### src/rtl/note_game_pkg.sv
// Shared types and constants for the note game judgement path.
package note_game_pkg;

    localparam int LANES           = 5;
    localparam int DEF_PERFECT_PTS = 20;
    localparam int DEF_GOOD_PTS    = 10;
    localparam int SCORE_W         = 16;
    localparam int COMBO_W         = 8;

    typedef enum logic {
        IDLE = 1'b0,
        PEND = 1'b1
    } lane_state_e;

    function automatic logic [3:0] popcount(input logic [LANES-1:0] v);
        logic [3:0] n;
        n = '0;
        for (int i = 0; i < LANES; i++) begin
            n = n + 4'(v[i]);
        end
        return n;
    endfunction

endpackage

### src/rtl/note_judge_if.sv
// Per-tick note/key rows in, judgement pulses and running totals out.
interface note_judge_if #(
    parameter int LANES = note_game_pkg::LANES
);
    // No valid/ready: every clk_slow tick carries exactly one note row and one
    // key row, and every result field is valid on every tick (pulses are one tick).
    logic                               game_en;
    logic [LANES-1:0]                   note_in;
    logic [LANES-1:0]                   key_in;
    logic [LANES-1:0]                   hit_perfect;
    logic [LANES-1:0]                   hit_good;
    logic [LANES-1:0]                   miss;
    logic [note_game_pkg::SCORE_W-1:0]  score;
    logic [note_game_pkg::COMBO_W-1:0]  combo;
    logic [note_game_pkg::COMBO_W-1:0]  max_combo;
    logic [LANES-1:0]                   dbg_pend;

    modport master (
        output game_en, note_in, key_in,
        input  hit_perfect, hit_good, miss, score, combo, max_combo, dbg_pend
    );

    modport slave (
        input  game_en, note_in, key_in,
        output hit_perfect, hit_good, miss, score, combo, max_combo, dbg_pend
    );

endinterface

### src/rtl/note_lane_judge.sv
// One lane's timing window: classifies each arriving note as perfect, good or miss.
module note_lane_judge import note_game_pkg::*; #(
    parameter int WINDOW = 2
) (
    input  logic        clk_slow,
    input  logic        rst,
    input  logic        game_en,
    input  logic        note,
    input  logic        key,
    output logic        perfect_d,
    output logic        good_d,
    output logic        miss_d,
    output logic        perfect,
    output logic        good,
    output logic        miss,
    output lane_state_e state
);

    lane_state_e state_d;
    logic [2:0]  age, age_d;

    // Next-state judgement is also exported so the top can score in the same edge.
    always_comb begin
        perfect_d = 1'b0;
        good_d    = 1'b0;
        miss_d    = 1'b0;
        state_d   = state;
        age_d     = age;
        if (!game_en) begin
            state_d = IDLE;
            age_d   = '0;
        end else begin
            case (state)
                IDLE: begin
                    if (note) begin
                        if (key) begin
                            perfect_d = 1'b1;
                        end else if (WINDOW == 1) begin
                            miss_d = 1'b1;
                        end else begin
                            state_d = PEND;
                            age_d   = 3'd1;
                        end
                    end
                end
                PEND: begin
                    if (key) begin
                        // Key belongs to the old note; a coincident note opens a new window.
                        good_d = 1'b1;
                        if (note) begin
                            age_d = 3'd1;
                        end else begin
                            state_d = IDLE;
                            age_d   = '0;
                        end
                    end else if (note) begin
                        miss_d = 1'b1;
                        age_d  = 3'd1;
                    end else if (age == 3'(WINDOW - 1)) begin
                        miss_d  = 1'b1;
                        state_d = IDLE;
                        age_d   = '0;
                    end else begin
                        age_d = age + 3'd1;
                    end
                end
                default: begin
                    state_d = IDLE;
                    age_d   = '0;
                end
            endcase
        end
    end

    always_ff @(posedge clk_slow) begin
        if (rst) begin
            state   <= IDLE;
            age     <= '0;
            perfect <= 1'b0;
            good    <= 1'b0;
            miss    <= 1'b0;
        end else begin
            state   <= state_d;
            age     <= age_d;
            perfect <= perfect_d;
            good    <= good_d;
            miss    <= miss_d;
        end
    end

endmodule

### src/rtl/note_judge.sv
// Hit-judgement stage: per-lane judges plus saturating score, combo and max combo.
module note_judge import note_game_pkg::*; #(
    parameter int WINDOW      = 2,
    parameter int PERFECT_PTS = DEF_PERFECT_PTS,
    parameter int GOOD_PTS    = DEF_GOOD_PTS
) (
    input  logic         clk_slow,
    input  logic         rst,
    note_judge_if.slave  bus
);

    logic [LANES-1:0]   perf_d, good_d, miss_d;
    logic [LANES-1:0]   perf_q, good_q, miss_q;
    logic [LANES-1:0]   pend;
    lane_state_e        lane_state [LANES];

    logic [SCORE_W-1:0] score_q, score_next;
    logic [COMBO_W-1:0] combo_q, combo_next, max_q;
    logic [18:0]        score_sum;
    logic [9:0]         combo_sum;

    for (genvar i = 0; i < LANES; i++) begin : g_lane
        note_lane_judge #(.WINDOW(WINDOW)) u_lane (
            .clk_slow  (clk_slow),
            .rst       (rst),
            .game_en   (bus.game_en),
            .note      (bus.note_in[i]),
            .key       (bus.key_in[i]),
            .perfect_d (perf_d[i]),
            .good_d    (good_d[i]),
            .miss_d    (miss_d[i]),
            .perfect   (perf_q[i]),
            .good      (good_q[i]),
            .miss      (miss_q[i]),
            .state     (lane_state[i])
        );
        assign pend[i] = (lane_state[i] == PEND);
    end

    // Points are never cancelled by misses; only the combo is.
    always_comb begin
        score_sum = 19'(score_q)
                  + 19'(PERFECT_PTS) * 19'(popcount(perf_d))
                  + 19'(GOOD_PTS) * 19'(popcount(good_d));
        combo_sum = 10'(combo_q) + 10'(popcount(perf_d | good_d));
        score_next = (score_sum > 19'h0FFFF) ? 16'hFFFF : score_sum[15:0];
        if (|miss_d) begin
            combo_next = '0;
        end else if (combo_sum > 10'd255) begin
            combo_next = 8'hFF;
        end else begin
            combo_next = combo_sum[7:0];
        end
    end

    always_ff @(posedge clk_slow) begin
        if (rst) begin
            score_q <= '0;
            combo_q <= '0;
            max_q   <= '0;
        end else begin
            score_q <= score_next;
            combo_q <= combo_next;
            max_q   <= (combo_next > max_q) ? combo_next : max_q;
        end
    end

    assign bus.hit_perfect = perf_q;
    assign bus.hit_good    = good_q;
    assign bus.miss        = miss_q;
    assign bus.score       = score_q;
    assign bus.combo       = combo_q;
    assign bus.max_combo   = max_q;
    assign bus.dbg_pend    = pend;

endmodule
### src/flat_wrapper.sv
// flat-port wrapper written by rule: the top's interface ports become plain ports
module note_judge_flat import note_game_pkg::*;
#(
    parameter int WINDOW      = 2,
    parameter int PERFECT_PTS = DEF_PERFECT_PTS,
    parameter int GOOD_PTS    = DEF_GOOD_PTS
)
  (clk_slow, rst, bus_game_en, bus_note_in, bus_key_in, bus_hit_perfect, bus_hit_good, bus_miss, bus_score, bus_combo, bus_max_combo, bus_dbg_pend);
  note_judge_if bus_i ();
  input  logic clk_slow;
  input  logic rst;
  input wire logic [$bits(bus_i.game_en)-1:0] bus_game_en;
  input wire logic [$bits(bus_i.note_in)-1:0] bus_note_in;
  input wire logic [$bits(bus_i.key_in)-1:0] bus_key_in;
  output wire logic [$bits(bus_i.hit_perfect)-1:0] bus_hit_perfect;
  output wire logic [$bits(bus_i.hit_good)-1:0] bus_hit_good;
  output wire logic [$bits(bus_i.miss)-1:0] bus_miss;
  output wire logic [$bits(bus_i.score)-1:0] bus_score;
  output wire logic [$bits(bus_i.combo)-1:0] bus_combo;
  output wire logic [$bits(bus_i.max_combo)-1:0] bus_max_combo;
  output wire logic [$bits(bus_i.dbg_pend)-1:0] bus_dbg_pend;
  assign bus_i.game_en = bus_game_en;
  assign bus_i.note_in = bus_note_in;
  assign bus_i.key_in = bus_key_in;
  assign bus_hit_perfect = bus_i.hit_perfect;
  assign bus_hit_good = bus_i.hit_good;
  assign bus_miss = bus_i.miss;
  assign bus_score = bus_i.score;
  assign bus_combo = bus_i.combo;
  assign bus_max_combo = bus_i.max_combo;
  assign bus_dbg_pend = bus_i.dbg_pend;
  note_judge #(.WINDOW(WINDOW), .PERFECT_PTS(PERFECT_PTS), .GOOD_PTS(GOOD_PTS)) u_core (.clk_slow(clk_slow), .rst(rst), .bus(bus_i));
endmodule
### config.mk
export PLATFORM = ihp-sg13g2
export DESIGN_NAME = note_judge_flat
export DESIGN_NICKNAME = d
export VERILOG_FILES = /design/src/rtl/note_game_pkg.sv /design/src/rtl/note_judge_if.sv /design/src/rtl/note_lane_judge.sv /design/src/rtl/note_judge.sv /design/src/flat_wrapper.sv
export SDC_FILE = /design/constraint.sdc
export NUM_CORES = 1
export LEC_CHECK = 0
export BUFFER_PORTS_ARGS = -buffer_cell sg13g2_buf_2
export CAP_MARGIN = 40
export CORE_ASPECT_RATIO = 0.9
export CORE_MARGIN = 22
export CORE_UTILIZATION = 60
export CTS_CLUSTER_DIAMETER = 40
export CTS_CLUSTER_SIZE = 6
export DETAILED_ROUTE_END_ITERATION = 10
export GPL_TIMING_DRIVEN = 0
export PLACE_DENSITY = 0.85
export SLEW_MARGIN = 20
export SYNTH_ARGS = -nofsm -noshare
export SYNTH_HDL_FRONTEND = slang
export SYNTH_SLANG_ARGS = --single-unit
### constraint.sdc
create_clock -name clk_slow -period 3.8 [get_ports clk_slow]
set_input_delay 1.14 -clock clk_slow [delete_from_list [all_inputs] [get_ports clk_slow]]
set_output_delay 1.14 -clock clk_slow [all_outputs]
set_load 0.03 [all_outputs]
==> results of run 1 <==
-- cells by family (layout without fill, tap and decap cells) --
group	after synthesis	after routing	synth area share
buf+inv	100	217	0.0918
simple gates	287	287	0.279
compound gates	160	160	0.184
flops	67	67	0.359
mux	16	16	0.0319
other cells	1	67	0.000793
xor+xnor	34	34	0.0539
-- state kept, by name, summed over array words and instances, names as in the netlist --
signal / cells
u_core.bus.max_combo: 8
u_core.g_lane.u_lane.good: 5
u_core.g_lane.u_lane.miss: 5
u_core.bus.score: 16
u_core.bus.combo: 8
u_core.g_lane.u_lane.age: 15
u_core.g_lane.u_lane.perfect: 5
u_core.g_lane.u_lane.state: 5
-- through the flow --
step                cell area (µm²)  worst slack, ns  power (W)  hold slack, ns
CTS                           10700           0.0315    0.00188           0.300
global route                  10900          -0.0434    0.00194           0.337
floorplan                      9630            0.479    0.00127           0.291
global placement              10100            0.135    0.00132           0.286
detailed placement            10300           -0.267    0.00134           0.290
finish                        10900            0.106    0.00188           0.299
-- metal layers --
metal,global-route usage,up-vias
Metal1,-,2601
Metal2,0.245,2306
Metal3,0.133,220
Metal4,0.000975,7
Metal5,0,-
-- how the worst min path moves through the flow --
stage	start	to	slack [ns]
finish	u_core.bus.score[0]	u_core.bus.score[0]	0.30
CTS	u_core.bus.score[0]	u_core.bus.score[0]	0.30
floorplan	u_core.g_lane[0].u_lane.age[2]	u_core.g_lane[0].u_lane.age[2]	0.29
global placement	u_core.bus.score[0]	u_core.bus.score[0]	0.29
global route	u_core.bus.score[0]	u_core.bus.score[0]	0.34
detailed placement	u_core.bus.score[0]	u_core.bus.score[0]	0.29
-- tightest hold or removal path: cells and delay by family (launching register included) --
| family | cells | cell delay, ns |
|---|---|---|
| buf+inv | 1 | 0.04 |
| compound gates | 1 | 0.04 |
| flops | 1 | 0.18 |
-- synthesized netlist by cell type --
cell type and n:
sg13g2_buf_1 46, sg13g2_and2_2 1, sg13g2_a221oi_1 19, sg13g2_a22oi_1 18, sg13g2_a21oi_2 9, sg13g2_nor4_1 3
sg13g2_and2_1 26, sg13g2_xnor2_1 31, sg13g2_a21oi_1 47, sg13g2_mux2_2 1, sg13g2_buf_8 6, sg13g2_nand2b_1 15
sg13g2_nor2b_1 24, sg13g2_nor2b_2 3, sg13g2_or2_1 9, sg13g2_o21ai_1 53, sg13g2_nand2_2 6, sg13g2_mux2_1 15
sg13g2_nor2_1 75, sg13g2_and4_1 7, sg13g2_or3_1 3, sg13g2_buf_2 8, sg13g2_inv_1 31, sg13g2_tiehi 1
sg13g2_buf_4 8, sg13g2_and3_2 1, sg13g2_nand3_1 23, sg13g2_nand2_1 39, sg13g2_nor2_2 2, sg13g2_nor3_1 25
sg13g2_and3_1 8, sg13g2_nand3b_1 5, sg13g2_inv_2 1, sg13g2_nand4_1 12, sg13g2_a21o_1 14, sg13g2_dfrbpq_1 67
sg13g2_xor2_1 3
-- area by class of cell --
| class | instances | area, µm² | area share |
|---|---|---|---|
| buffer | 68 | 664 | 0.0612 |
| clock buffer | 17 | 392 | 0.0361 |
| clock inverter | 13 | 70.8 | 0.00652 |
| inverter | 32 | 176 | 0.0162 |
| multi-input combinational | 497 | 5030 | 0.464 |
| sequential | 67 | 3280 | 0.303 |
| tie | 67 | 486 | 0.0448 |
| timing repair buffer | 87 | 744 | 0.0686 |
-- power groups by stage --
stage / clock network [W] / registers, W / logic, W
after floorplan: 0 / 0.00104 / 0.000228
after global placement: 0 / 0.00102 / 0.000304
after detailed placement: 0 / 0.00102 / 0.000315
after CTS: 0.000550 / 0.00101 / 0.000318
after global routing: 0.000577 / 0.00102 / 0.000352
final: 0.000540 / 0.00101 / 0.000327
-- what timing repair did --
action | in CTS | in global routing
gates resized for setup | 0 | 2
hold endpoints to repair | 0 | 0
setup buffers | 0 | 12
setup endpoints to repair | 0 | 22
==> tab_implementation.tex, run 1 <==
\begin{tabular}{lr}
\hline
Metric & Value \\
\hline
\multicolumn{2}{l}{\textbf{Status}} \\
\quad Outcome & finished with violations \\
\quad Violations in the final reports & fanout limit \\
\multicolumn{2}{l}{\textbf{STA}} \\
\quad Clock skew & 0.00305 ns \\
\quad Number of pins exceeding their max-slew limit in the final report & 0 \\
\quad Final clock period utilization by the worst path & 0.972 \\
\quad Top achievable clock speed & 0.271 GHz \\
\quad Worst-case headroom to the max-slew limit & 0.886 \\
\quad Final Hold Vio Count & 0 \\
\quad Max-fanout violation count & 1 \\
\quad Transition time of the tightest slew-check pin & 0.286 ns \\
\quad Setup TNS & 0 ns \\
\quad Min Tclk post-route & 3.69 ns \\
\quad Endpoints failing setup & 0 \\
\multicolumn{2}{l}{\textbf{Synthesis}} \\
\quad Main area contributors after synthesis & sg13g2\_dfrbpq\_1 36\%, sg13g2\_nor2\_1 5.9\%, sg13g2\_o21ai\_1 5.3\% \\
\quad Total of warnings raised by yosys & 1 \\
\quad Total of flip-flops plus latches after synthesis & 67 \\
\quad Yosys cell types & 37 \\
\quad Sequential fraction of the synthesis area & 0.359 \\
\quad Post-synthesis cell count & 665 \\
\quad Post-synth top area share & 0.359 \\
\quad Mapped Area & 0.00915 mm² \\
\quad Mean cell area of the mapped netlist & 13.8 µm² \\
\quad Most area-hungry cell type in the Yosys netlist & sg13g2\_dfrbpq\_1 \\
\multicolumn{2}{l}{\textbf{Final layout}} \\
\quad Fraction of final layout cells with drive strength greater than 1 & 0.149 \\
\quad Total Nets Final & 850 \\
\quad Most used cells in the layout excluding fill and tap cells & 75 x sg13g2\_nor2\_1, 71 x sg13g2\_buf\_1, 70 x sg13g2\_buf\_2 \\
\quad Fill cell total of the finished layout & 708 \\
\quad P\&R area growth vs syn & 18.5\% \\
\quad Final design utilization & 0.736 \\
\quad Final antenna diode count & 0 \\
\quad Final std cells w/o fill & 848 \\
\quad Leading cell type in the layout, fill and taps excluded & sg13g2\_nor2\_1 \\
\multicolumn{2}{l}{\textbf{Critical path}} \\
\quad Slowest cell on crit path & sg13g2\_mux2\_1 \\
\quad Cell-by-cell listing of the critical path & buf\_2 > buf\_8 > buf\_2 > and2\_2 > nand3\_1 > buf\_4 > buf\_1 > xnor2\_1 > xnor2\_1 > mux2\_1 > xnor2\_1 > xnor2\_1 > o21ai\_1 > a221oi\_1 > buf\_2 > nor3\_1 > o21ai\_1 > buf\_2 > o21ai\_1 > buf\_4 > a21oi\_2 \\
\quad Crit end category & flop \\
\quad Family of cells with the greatest summed delay on the critical path & buffers and inverters \\
\quad Worst reg-to-reg path cell count & 19 \\
\quad Start-to-end type of the worst setup path & in -> reg \\
\quad Data required, critical path & 4.00 ns \\
\quad Worst Path Max Fanout & 8 \\
\quad Destination of the critical timing path & u\_core.bus.score[7] \\
\quad Total buffers and inverters traversed by the critical path & 8 \\
\quad Worst flop-to-flop path endpoint & u\_core.bus.score[7] \\
\quad Kind of launch point of the worst setup path & input pin \\
\quad Critical path data arrival time & 3.90 ns \\
\quad Origin of the worst setup path & bus\_game\_en \\
\quad Reg2reg setup slack & 0.99 ns \\
\quad Launching point of the worst reg2reg path & u\_core.g\_lane[2].u\_lane.state \\
\quad Biggest cell delay along the critical path & 0.22 ns \\
\quad Number of stages on the worst setup path & 21 \\
\multicolumn{2}{l}{\textbf{GRT}} \\
\quad Number of global-route vias before repair & 4,818 \\
\quad Pin count of the biggest net entering global routing & 17 \\
\quad Wire length of the first global-routing pass & 30.2 mm \\
\quad Number of antenna violations at the first check in global routing & 0 \\
\quad Total track usage & 0.0911 \\
\quad Final global-route overflow total & 0 \\
\multicolumn{2}{l}{\textbf{Die}} \\
\quad Boundary pin count & 65 \\
\quad Standard-cell rows & 30 \\
\quad Well-Tap Cells & 0 \\
\quad Starting density of the core & 0.621 \\
\quad Core area & 0.0148 mm² \\
\quad Die Y-Extent & 161 µm \\
\quad Width of the die & 174 µm \\
\quad Die Area & 0.0281 mm² \\
\multicolumn{2}{l}{\textbf{Worst hold path}} \\
\quad Number of cells traversed by the worst hold path & 2 \\
\quad Worst min path class & reg -> reg \\
\multicolumn{2}{l}{\textbf{CTS}} \\
\quad Clock Tree Buf Depth & 2 \\
\quad Clock-pin slew reported for the worst setup and hold paths after clock tree synthesis & 0.03 ns \\
\quad Cts bufs inserted & 17 \\
\quad Total number of H-tree levels & 4 \\
\quad Clk sinks & 67 \\
\quad Root Buffer Master & sg13g2\_buf\_4 \\
\quad CTS tree & done \\
\quad Clock latency on the worst-skew pair & 0.33 ns \\
\quad Post-CTS Hold Buffers & 0 \\
\multicolumn{2}{l}{\textbf{Power}} \\
\quad Clock network fraction of total power & 0.287 \\
\quad Internal power contribution & 0.00147 W \\
\quad Worst voltage drop across the vdd grid & 3.55 mV \\
\quad Leakage power & 303 nW \\
\quad Part of the total power dissipated in sequential elements & 0.539 \\
\quad Pwr Density & 173 mW/mm² \\
\quad Switching Fraction & 0.219 \\
\quad Switching power & 0.000411 W \\
\quad Part of the total power dissipated in combinational logic & 0.174 \\
\multicolumn{2}{l}{\textbf{Route}} \\
\quad DR DRC count & 0 \\
\quad Highest Signal Layer & Metal5 \\
\quad Number of optimization iterations in the first detailed-route pass & 4 \\
\quad Total Metal3 wirelength after detailed routing & 7.53 mm \\
\quad Total routed wirelength & 19.1 mm \\
\quad Drt wl/cell & 22.5 µm \\
\quad Number of nets still failing antenna checks after routing & 0 \\
\quad Vias per std cell & 6.05 \\
\quad Iteration-0 DRC count of the detailed router & 396 \\
\quad Total via count in the routed design & 5,134 \\
\quad Wire length the detailed router placed on Metal2 & 10.4 mm \\
\quad Detail Route Metal4 WL & 1.05 mm \\
\multicolumn{2}{l}{\textbf{Placement}} \\
\quad Cell total after placement & 806 \\
\quad IO Port Bufs & 57 \\
\quad Final weighted congestion in routability-driven placement & 0.506 \\
\quad Final HPWL DP & 14.7 mm \\
\multicolumn{2}{l}{\textbf{Job}} \\
\quad Max-capacitance violation count & 0 \\
\hline
\end{tabular}
Power figures use the tool's default switching activity.
==> run 2: changes to the inputs <==
--- a/config.mk
+++ b/config.mk
@@ -7,7 +7,6 @@
 export LEC_CHECK = 0
 export BUFFER_PORTS_ARGS = -buffer_cell sg13g2_buf_2
 export CAP_MARGIN = 40
-export CORE_ASPECT_RATIO = 0.9
 export CORE_MARGIN = 22
 export CORE_UTILIZATION = 60
 export CTS_CLUSTER_DIAMETER = 40
==> run 2 against run 1 <==
  * The run still ends with fanout limit unresolved
  * First-iteration DRC count is 21% higher
  * Critical endpoint is now u_core.bus.max_combo[4]
  * Sequential share of layout area is 0.11 points higher
  * Total power hardly changed
  * Clock-buffer cell count stayed put
  * Critical path depth is 2 lower
  * Critical path type unchanged
  * Register-to-register slack hardly changed
  * Non-clock buffer count is 3 lower
  * Routed wire length is 3.9% lower
  * Die area hardly changed
  * Sequential cell count stayed put
==> tab_implementation.tex, run 2 (synthesis gave the netlist of run 1 again) <==
\begin{tabular}{lr}
\hline
Metric & Value \\
\hline
\multicolumn{2}{l}{\textbf{Status}} \\
\quad Outcome & finished with violations \\
\quad Violations in the final reports & fanout limit \\
\multicolumn{2}{l}{\textbf{Die}} \\
\quad Core area & 0.0149 mm² (+1.2\%) \\
\quad Boundary pin count & 65 (unchanged) \\
\quad Starting density of the core & 0.613 (-0.00709) \\
\quad Width of the die & 168 µm (-3.8\%) \\
\quad Die Area & 0.0281 mm² (about the same) \\
\quad Well-Tap Cells & 0 (unchanged) \\
\quad Die Y-Extent & 168 µm (+3.9\%) \\
\quad Standard-cell rows & 32 (+6.7\%) \\
\multicolumn{2}{l}{\textbf{Power}} \\
\quad Leakage power & 314 nW (+3.6\%) \\
\quad Pwr Density & 174 mW/mm² (+0.33\%) \\
\quad Worst voltage drop across the vdd grid & 6.38 mV (+80\%) \\
\quad Internal power contribution & 0.00147 W (about the same) \\
\quad Switching power & 0.000411 W (about the same) \\
\quad Switching Fraction & 0.219 (about the same) \\
\quad Clock network fraction of total power & 0.288 (about the same) \\
\quad Part of the total power dissipated in combinational logic & 0.173 (about the same) \\
\quad Part of the total power dissipated in sequential elements & 0.539 (about the same) \\
\quad Overall power & 0.00188 W (about the same) \\
\multicolumn{2}{l}{\textbf{STA}} \\
\quad Final Hold Vio Count & 0 (unchanged) \\
\quad Setup TNS & 0 ns (unchanged) \\
\quad Worst-case headroom to the max-slew limit & 0.868 (-0.0177) \\
\quad Endpoints failing setup & 0 (unchanged) \\
\quad Clock skew & 0.0127 ns (+0.00961 ns) \\
\quad Final clock period utilization by the worst path & 0.957 (-0.0155) \\
\quad Transition time of the tightest slew-check pin & 0.330 ns (+0.0444 ns) \\
\quad Max-fanout violation count & 1 (unchanged) \\
\quad Number of pins exceeding their max-slew limit in the final report & 0 (unchanged) \\
\quad Top achievable clock speed & 0.275 GHz (+1.6\%) \\
\quad Min Tclk post-route & 3.64 ns (-0.0587 ns) \\
\multicolumn{2}{l}{\textbf{GRT}} \\
\quad Total track usage & 0.0889 (-0.00224) \\
\quad Number of antenna violations at the first check in global routing & 0 (unchanged) \\
\quad Number of global-route vias before repair & 4,796 (-0.46\%) \\
\quad Wire length of the first global-routing pass & 29.4 mm (-2.5\%) \\
\quad Pin count of the biggest net entering global routing & 17 (unchanged) \\
\quad Final global-route overflow total & 0 (unchanged) \\
\multicolumn{2}{l}{\textbf{CTS}} \\
\quad CTS tree & done \\
\quad Clock latency on the worst-skew pair & 0.34 ns (about the same) \\
\quad Post-CTS Hold Buffers & 0 (unchanged) \\
\quad Root Buffer Master & sg13g2\_buf\_4 \\
\quad Cts bufs inserted & 17 (unchanged) \\
\quad Clk sinks & 67 (unchanged) \\
\quad Clock-pin slew reported for the worst setup and hold paths after clock tree synthesis & 0.03 ns (about the same) \\
\quad Clock Tree Buf Depth & 2 (unchanged) \\
\quad Total number of H-tree levels & 4 (unchanged) \\
\multicolumn{2}{l}{\textbf{Critical path}} \\
\quad Number of stages on the worst setup path & 19 (-9.5\%) \\
\quad Slowest cell on crit path & sg13g2\_a221oi\_1 \\
\quad Worst reg-to-reg path cell count & 16 (-3) \\
\quad Origin of the worst setup path & bus\_game\_en \\
\quad Critical path data arrival time & 3.85 ns (-0.05 ns) \\
\quad Biggest cell delay along the critical path & 0.24 ns (+0.02 ns) \\
\quad Worst Path Max Fanout & 8 (unchanged) \\
\quad Kind of launch point of the worst setup path & input pin \\
\quad Critical Path Most Common Cell & sg13g2\_xnor2\_1 \\
\quad Crit end category & flop \\
\quad Launching point of the worst reg2reg path & u\_core.g\_lane[0].u\_lane.state \\
\quad Reg2reg setup slack & 0.98 ns (about the same) \\
\quad Start-to-end type of the worst setup path & in -> reg \\
\quad Cell-by-cell listing of the critical path & buf\_2 > buf\_8 > buf\_2 > and2\_1 > o21ai\_1 > xnor2\_1 > xnor2\_1 > mux2\_2 > buf\_8 > buf\_1 > a221oi\_1 > nand2\_2 > xnor2\_1 > nor3\_1 > nor4\_1 > a21oi\_1 > a221oi\_1 > buf\_4 > mux2\_1 \\
\quad Family of cells with the greatest summed delay on the critical path & compound AO/OA/AOI/OAI gates \\
\quad Worst flop-to-flop path endpoint & u\_core.bus.max\_combo[4] \\
\quad Data required, critical path & 4.01 ns (about the same) \\
\quad Destination of the critical timing path & u\_core.bus.max\_combo[4] \\
\quad Total buffers and inverters traversed by the critical path & 6 (-2) \\
\multicolumn{2}{l}{\textbf{Placement}} \\
\quad Final weighted congestion in routability-driven placement & 0.510 (+0.81\%) \\
\quad Placed standard-cell area & 0.0103 mm² (unchanged) \\
\quad Final HPWL DP & 14.3 mm (-3.4\%) \\
\quad IO Port Bufs & 57 (unchanged) \\
\multicolumn{2}{l}{\textbf{Route}} \\
\quad Total via count in the routed design & 5,096 (-0.74\%) \\
\quad Vias per std cell & 6.03 (-0.39\%) \\
\quad Drt wl/cell & 21.7 µm (-3.5\%) \\
\quad Total routed wirelength & 18.3 mm (-3.9\%) \\
\quad Number of nets still failing antenna checks after routing & 0 (unchanged) \\
\quad Number of optimization iterations in the first detailed-route pass & 5 (+1) \\
\quad DR DRC count & 0 (unchanged) \\
\quad Iteration-0 DRC count of the detailed router & 481 (+21\%) \\
\multicolumn{2}{l}{\textbf{Final layout}} \\
\quad Final antenna diode count & 0 (unchanged) \\
\quad Most used cells in the layout excluding fill and tap cells & 75 x sg13g2\_nor2\_1, 71 x sg13g2\_buf\_1, 67 x sg13g2\_buf\_2, 67 x sg13g2\_dfrbpq\_1, 67 x sg13g2\_tiehi \\
\quad Area of all placed cells without fillers & 0.0108 mm² (-0.35\%) \\
\quad Total Nets Final & 847 (-0.35\%) \\
\quad Number of flip-flops under the largest register name & 16 (unchanged) \\
\quad Fraction of final layout cells with drive strength greater than 1 & 0.144 (-0.00421) \\
\quad Leading cell type in the layout, fill and taps excluded & sg13g2\_nor2\_1 \\
\quad P\&R area growth vs syn & 18.1\% \\
\multicolumn{2}{l}{\textbf{Job}} \\
\quad Max-capacitance violation count & 0 (unchanged) \\
\multicolumn{2}{l}{\textbf{Worst hold path}} \\
\quad Worst min path class & reg -> reg \\
\hline
\end{tabular}
## run 2: power by group through the flow
stage	registers, W	clock network, W	logic [W]
after CTS	0.00101	0.000556	0.000319
after global routing	0.00101	0.000584	0.000355
after global placement	0.00102	0	0.000303
after floorplan	0.00104	0	0.000228
final	0.00101	0.000541	0.000326
after detailed placement	0.00102	0	0.000316
## run 2: how the worst min path moves through the flow
stage | start | to | slack [ns] | cells past startpoint
5_1_grt | u_core.bus.score[0] | u_core.bus.score[0] | 0.33 | 2
3_3_place_gp | u_core.bus.score[0] | u_core.bus.score[0] | 0.29 | 2
3_5_place_dp | u_core.bus.score[0] | u_core.bus.score[0] | 0.30 | 2
2_1_floorplan | u_core.g_lane[0].u_lane.age[2] | u_core.g_lane[0].u_lane.age[2] | 0.29 | 2
6_report | u_core.bus.score[0] | u_core.bus.score[0] | 0.30 | 2
4_1_cts | u_core.bus.score[0] | u_core.bus.score[0] | 0.31 | 2
## run 2: worst register-to-register path: cells and delay by family, from the launching register on
| family | cells | stage delay (ns) |
|---|---|---|
| muxes | 2 | 0.38 |
| xor gates and xnor gates | 3 | 0.48 |
| DFF | 1 | 0.19 |
| buffers and inverters | 4 | 0.46 |
| and+or+nand+nor | 3 | 0.44 |
| AOI/OAI and AO/OA | 4 | 0.76 |
## run 2: layout make-up
type	instances	area, µm²
tie cells	67	486
clock buffers	17	392
clock inverters	13	70.8
inverters	32	176
plain buffers	68	664
multi-input cells	497	5020
flip-flops and latches	67	3280
fillers	719	4110
repair buffers	84	717
## run 2: metrics by stage
stage,hold WS [ns],cells,utilization,setup slack (ns)
after global routing,0.326,845,0.725,-0.000729
after floorplan,0.291,731,-,0.479
final,0.302,845,0.725,0.165
after detailed placement,0.296,806,0.689,-0.240
after CTS,0.306,836,0.720,0.0924
after global placement,0.286,788,0.680,0.166
## run 2: what timing repair did
item,in CTS,in global routing
setup endpoints to repair,0,22
setup buffers,0,9
resized for setup,0,1
## run 2: routing by layer
layer   track usage  vias up  wire length (µm)
Metal2        0.239     2256              9840
Metal4      0.00209        2              1090
Metal1            -     2601                 -
Metal5            0        -                 4
Metal3        0.128      237              7400
==> run 3: changes to the inputs <==
--- a/config.mk
+++ b/config.mk
@@ -7,6 +7,7 @@
 export LEC_CHECK = 0
 export BUFFER_PORTS_ARGS = -buffer_cell sg13g2_buf_2
 export CAP_MARGIN = 40
+export CORE_ASPECT_RATIO = 0.5
 export CORE_MARGIN = 22
 export CORE_UTILIZATION = 60
 export CTS_CLUSTER_DIAMETER = 40
@@ -14,6 +15,7 @@
 export DETAILED_ROUTE_END_ITERATION = 10
 export GPL_TIMING_DRIVEN = 0
 export PLACE_DENSITY = 0.85
+export RECOVER_POWER = 25
 export SLEW_MARGIN = 20
 export SYNTH_ARGS = -nofsm -noshare
 export SYNTH_HDL_FRONTEND = slang
==> run 3 against run 2 <==
  * The run still ends with fanout limit unresolved
  * Clock power up 67%
  * Clock-buffer cell count stayed put
  * Critical path depth unchanged
  * Register-to-register slack gained 0.02 ns
  * Clock skew is 0.0033 ns lower
  * Setup slack worse by 0.037 ns
  * Sequential power about the same
  * Routed wire length up 3.1%
  * Via count is essentially flat
  * Maximum frequency fell by 1.0%
  * Sequential cell count unchanged
  * Die area is 2.4% higher
  * Critical endpoint is now u_core.bus.score[11]
  * Largest power group unchanged
==> tab_implementation.tex, run 3 (synthesis gave the netlist of run 1 again) <==
\begin{tabular}{lr}
\hline
Metric & Value \\
\hline
\multicolumn{2}{l}{\textbf{Route}} \\
\quad Total routed wirelength & 18.9 mm (+3.1\%) \\
\quad Number of optimization iterations in the first detailed-route pass & 4 (-1) \\
\quad DR DRC count & 0 (unchanged) \\
\quad Iteration-0 DRC count of the detailed router & 289 (-40\%) \\
\quad Number of nets still failing antenna checks after routing & 0 (unchanged) \\
\quad Vias per std cell & 5.98 (-0.78\%) \\
\quad Drt wl/cell & 22.2 µm (+2.3\%) \\
\quad Total via count in the routed design & 5,092 (-0.078\%) \\
\multicolumn{2}{l}{\textbf{STA}} \\
\quad Endpoints failing setup & 0 (unchanged) \\
\quad Worst slack on hold paths & 0.294 ns (-0.00734 ns) \\
\quad Min Tclk post-route & 3.67 ns (+0.0366 ns) \\
\quad Max-fanout violation count & 1 (unchanged) \\
\quad Transition time of the tightest slew-check pin & 0.269 ns (-0.0610 ns) \\
\quad Setup repair after global routing missed its margin & false \\
\quad Worst-case headroom to the max-slew limit & 0.893 (+0.0243) \\
\quad Worst path setup slack after routing & 0.128 ns (-0.0366 ns) \\
\quad Number of pins exceeding their max-slew limit in the final report & 0 (unchanged) \\
\quad Final Hold Vio Count & 0 (unchanged) \\
\quad Top achievable clock speed & 0.272 GHz (-1.0\%) \\
\quad Final clock period utilization by the worst path & 0.966 (+0.00964) \\
\quad Clock skew & 0.00935 ns (-0.00330 ns) \\
\multicolumn{2}{l}{\textbf{Worst hold path}} \\
\quad Worst min path class & reg -> reg \\
\quad Hold Path Origin & u\_core.bus.score[0] \\
\quad Worst Hold Path EP & u\_core.bus.score[0] \\
\quad Number of cells traversed by the worst hold path & 2 (unchanged) \\
\multicolumn{2}{l}{\textbf{Power}} \\
\quad Leakage power & 280 nW (-11\%) \\
\quad Switching Fraction & 0.207 (-0.0121) \\
\quad Part of the total power dissipated in combinational logic & 0.145 (-0.028) \\
\quad Clock network fraction of total power & 0.403 (+0.115) \\
\quad Overall power & 0.00224 W (+19\%) \\
\quad Part of the total power dissipated in sequential elements & 0.452 (-0.087) \\
\quad Switching power & 0.000464 W (+13\%) \\
\quad Pwr Density & 201 mW/mm² (+15\%) \\
\quad Internal power contribution & 0.00178 W (+21\%) \\
\quad Worst voltage drop across the vdd grid & 4.63 mV (-27\%) \\
\multicolumn{2}{l}{\textbf{CTS}} \\
\quad CTS tree & done \\
\quad Post-CTS Hold Buffers & 0 (unchanged) \\
\quad Clock-pin slew reported for the worst setup and hold paths after clock tree synthesis & 0.03 ns (about the same) \\
\quad Clock Tree Buf Depth & 2 (unchanged) \\
\quad Cts bufs inserted & 17 (unchanged) \\
\quad Clock latency on the worst-skew pair & 0.30 ns (-0.04 ns) \\
\quad Root Buffer Master & sg13g2\_buf\_8 \\
\quad Clk sinks & 67 (unchanged) \\
\quad Total number of H-tree levels & 4 (unchanged) \\
\multicolumn{2}{l}{\textbf{Critical path}} \\
\quad Worst Path Max Fanout & 8 (unchanged) \\
\quad Start-to-end type of the worst setup path & in -> reg \\
\quad Worst reg-to-reg path cell count & 17 (+1) \\
\quad Reg2reg setup slack & 1.00 ns (+0.02 ns) \\
\quad Origin of the worst setup path & bus\_game\_en \\
\quad Launching point of the worst reg2reg path & u\_core.g\_lane[2].u\_lane.state \\
\quad Data required, critical path & 3.95 ns (-0.06 ns) \\
\quad Crit end category & flop \\
\quad Critical path data arrival time & 3.82 ns (-0.03 ns) \\
\quad Kind of launch point of the worst setup path & input pin \\
\quad Worst flop-to-flop path endpoint & u\_core.bus.score[11] \\
\multicolumn{2}{l}{\textbf{Die}} \\
\quad Boundary pin count & 65 (unchanged) \\
\quad Core area & 0.0145 mm² (-2.9\%) \\
\quad Standard-cell rows & 22 (-31\%) \\
\quad Width of the die & 219 µm (+31\%) \\
\quad Well-Tap Cells & 0 (unchanged) \\
\quad Die Area & 0.0287 mm² (+2.4\%) \\
\quad Starting density of the core & 0.632 (+0.0183) \\
\quad Die Y-Extent & 131 µm (-22\%) \\
\multicolumn{2}{l}{\textbf{Final layout}} \\
\quad Fraction of final layout cells with drive strength greater than 1 & 0.116 (-0.0280) \\
\quad Final std cells w/o fill & 851 (+0.71\%) \\
\quad Most used cells in the layout excluding fill and tap cells & 101 x sg13g2\_buf\_1, 75 x sg13g2\_nor2\_1, 67 x sg13g2\_dfrbpq\_1, 67 x sg13g2\_tiehi, 53 x sg13g2\_o21ai\_1 \\
\quad Final antenna diode count & 0 (unchanged) \\
\quad Total Nets Final & 853 (+0.71\%) \\
\quad P\&R area growth vs syn & 22.1\% \\
\quad Number of flip-flops under the largest register name & 16 (unchanged) \\
\quad Leading cell type in the layout, fill and taps excluded & sg13g2\_buf\_1 \\
\multicolumn{2}{l}{\textbf{Job}} \\
\quad Max-capacitance violation count & 0 (unchanged) \\
\multicolumn{2}{l}{\textbf{GRT}} \\
\quad Number of global-route vias before repair & 4,832 (+0.75\%) \\
\quad Total track usage & 0.0868 (-0.00207) \\
\quad Number of antenna violations at the first check in global routing & 0 (unchanged) \\
\quad Pin count of the biggest net entering global routing & 17 (unchanged) \\
\quad Final global-route overflow total & 0 (unchanged) \\
\quad Wire length of the first global-routing pass & 29.6 mm (+0.61\%) \\
\multicolumn{2}{l}{\textbf{Status}} \\
\quad Outcome & finished with violations \\
\quad Violations in the final reports & fanout limit \\
\multicolumn{2}{l}{\textbf{Placement}} \\
\quad Final weighted congestion in routability-driven placement & 0.503 (-1.5\%) \\
\quad Cell total after placement & 806 (unchanged) \\
\quad Final HPWL DP & 14.4 mm (+0.90\%) \\
\quad Post-placement worst setup slack & -0.306 ns (-0.0664 ns) \\
\quad IO Port Bufs & 57 (unchanged) \\
\hline
\end{tabular}
==> run 3: final cells by class <==
cell class	instances	area [µm²]
Buffer	68	664
Clock inverter	13	70.8
Tie cell	67	486
Multi-Input combinational cell	497	5030
Timing Repair Buffer	90	717
Clock buffer	17	749
Sequential cell	67	3280
Fill cell	655	3310
Inverter	32	176
==> run 3: layer usage <==
metal   global-route usage  wire length [µm]
Metal3               0.139              8230
Metal4                   0               813
Metal5                   0                 5
Metal2               0.217              9830
==> run 3: power by group through the flow <==
stage	logic, W	clock network, W	registers [W]
floorplan	0.000228	0	0.00104
global placement	0.000305	0	0.00102
CTS	0.000319	0.000920	0.00101
global route	0.000353	0.000949	0.00102
detailed placement	0.000317	0	0.00102
finish	0.000325	0.000905	0.00101
==> run 3: worst max path at each step <==
| stage | depth (start not counted) | slack [ns] | end |
|---|---|---|---|
| final | 19 | 0.13 | u_core.bus.score[11] |
| after global routing | 19 | 0.006 | u_core.bus.score[9] |
| after CTS | 20 | 0.02 | u_core.bus.max_combo[2] |
| after detailed placement | 19 | -0.31 | u_core.bus.max_combo[2] |
| after global placement | 17 | 0.13 | u_core.bus.max_combo[1] |
| after floorplan | 15 | 0.48 | u_core.bus.max_combo[0] |
==> run 3: worst max-delay path, stage by stage <==
cell             delay [ns]
sg13g2_buf_2           0.07
sg13g2_buf_8           0.07
sg13g2_buf_2           0.10
sg13g2_and2_2          0.13
sg13g2_nand3_1         0.09
sg13g2_buf_4           0.09
sg13g2_buf_1           0.13
sg13g2_xnor2_1         0.13
sg13g2_xnor2_1         0.16
sg13g2_mux2_1          0.21
sg13g2_xnor2_1         0.10
sg13g2_xnor2_1         0.18
sg13g2_o21ai_1         0.22
sg13g2_a221oi_1        0.16
sg13g2_buf_2           0.12
sg13g2_or3_1           0.16
sg13g2_a22oi_1         0.22
sg13g2_nand2_2         0.14
sg13g2_a221oi_1        0.17
==> run 3: stage by stage <==
stage	TNS (ns)	instance area, µm²	util
floorplan	0	9630	-
global placement	0	10100	0.700
global route	0	11200	0.772
detailed placement	-3.69	10300	0.709
finish	0	11200	0.772
CTS	0	11100	0.767
==> run 3: timing repair <==
action,CTS,global route
setup buffers,2,13
endpoints found under the setup margin,6,19
cloned,0,0
pin swaps,1,6
resized for setup,0,3
hold endpoints to repair,0,0
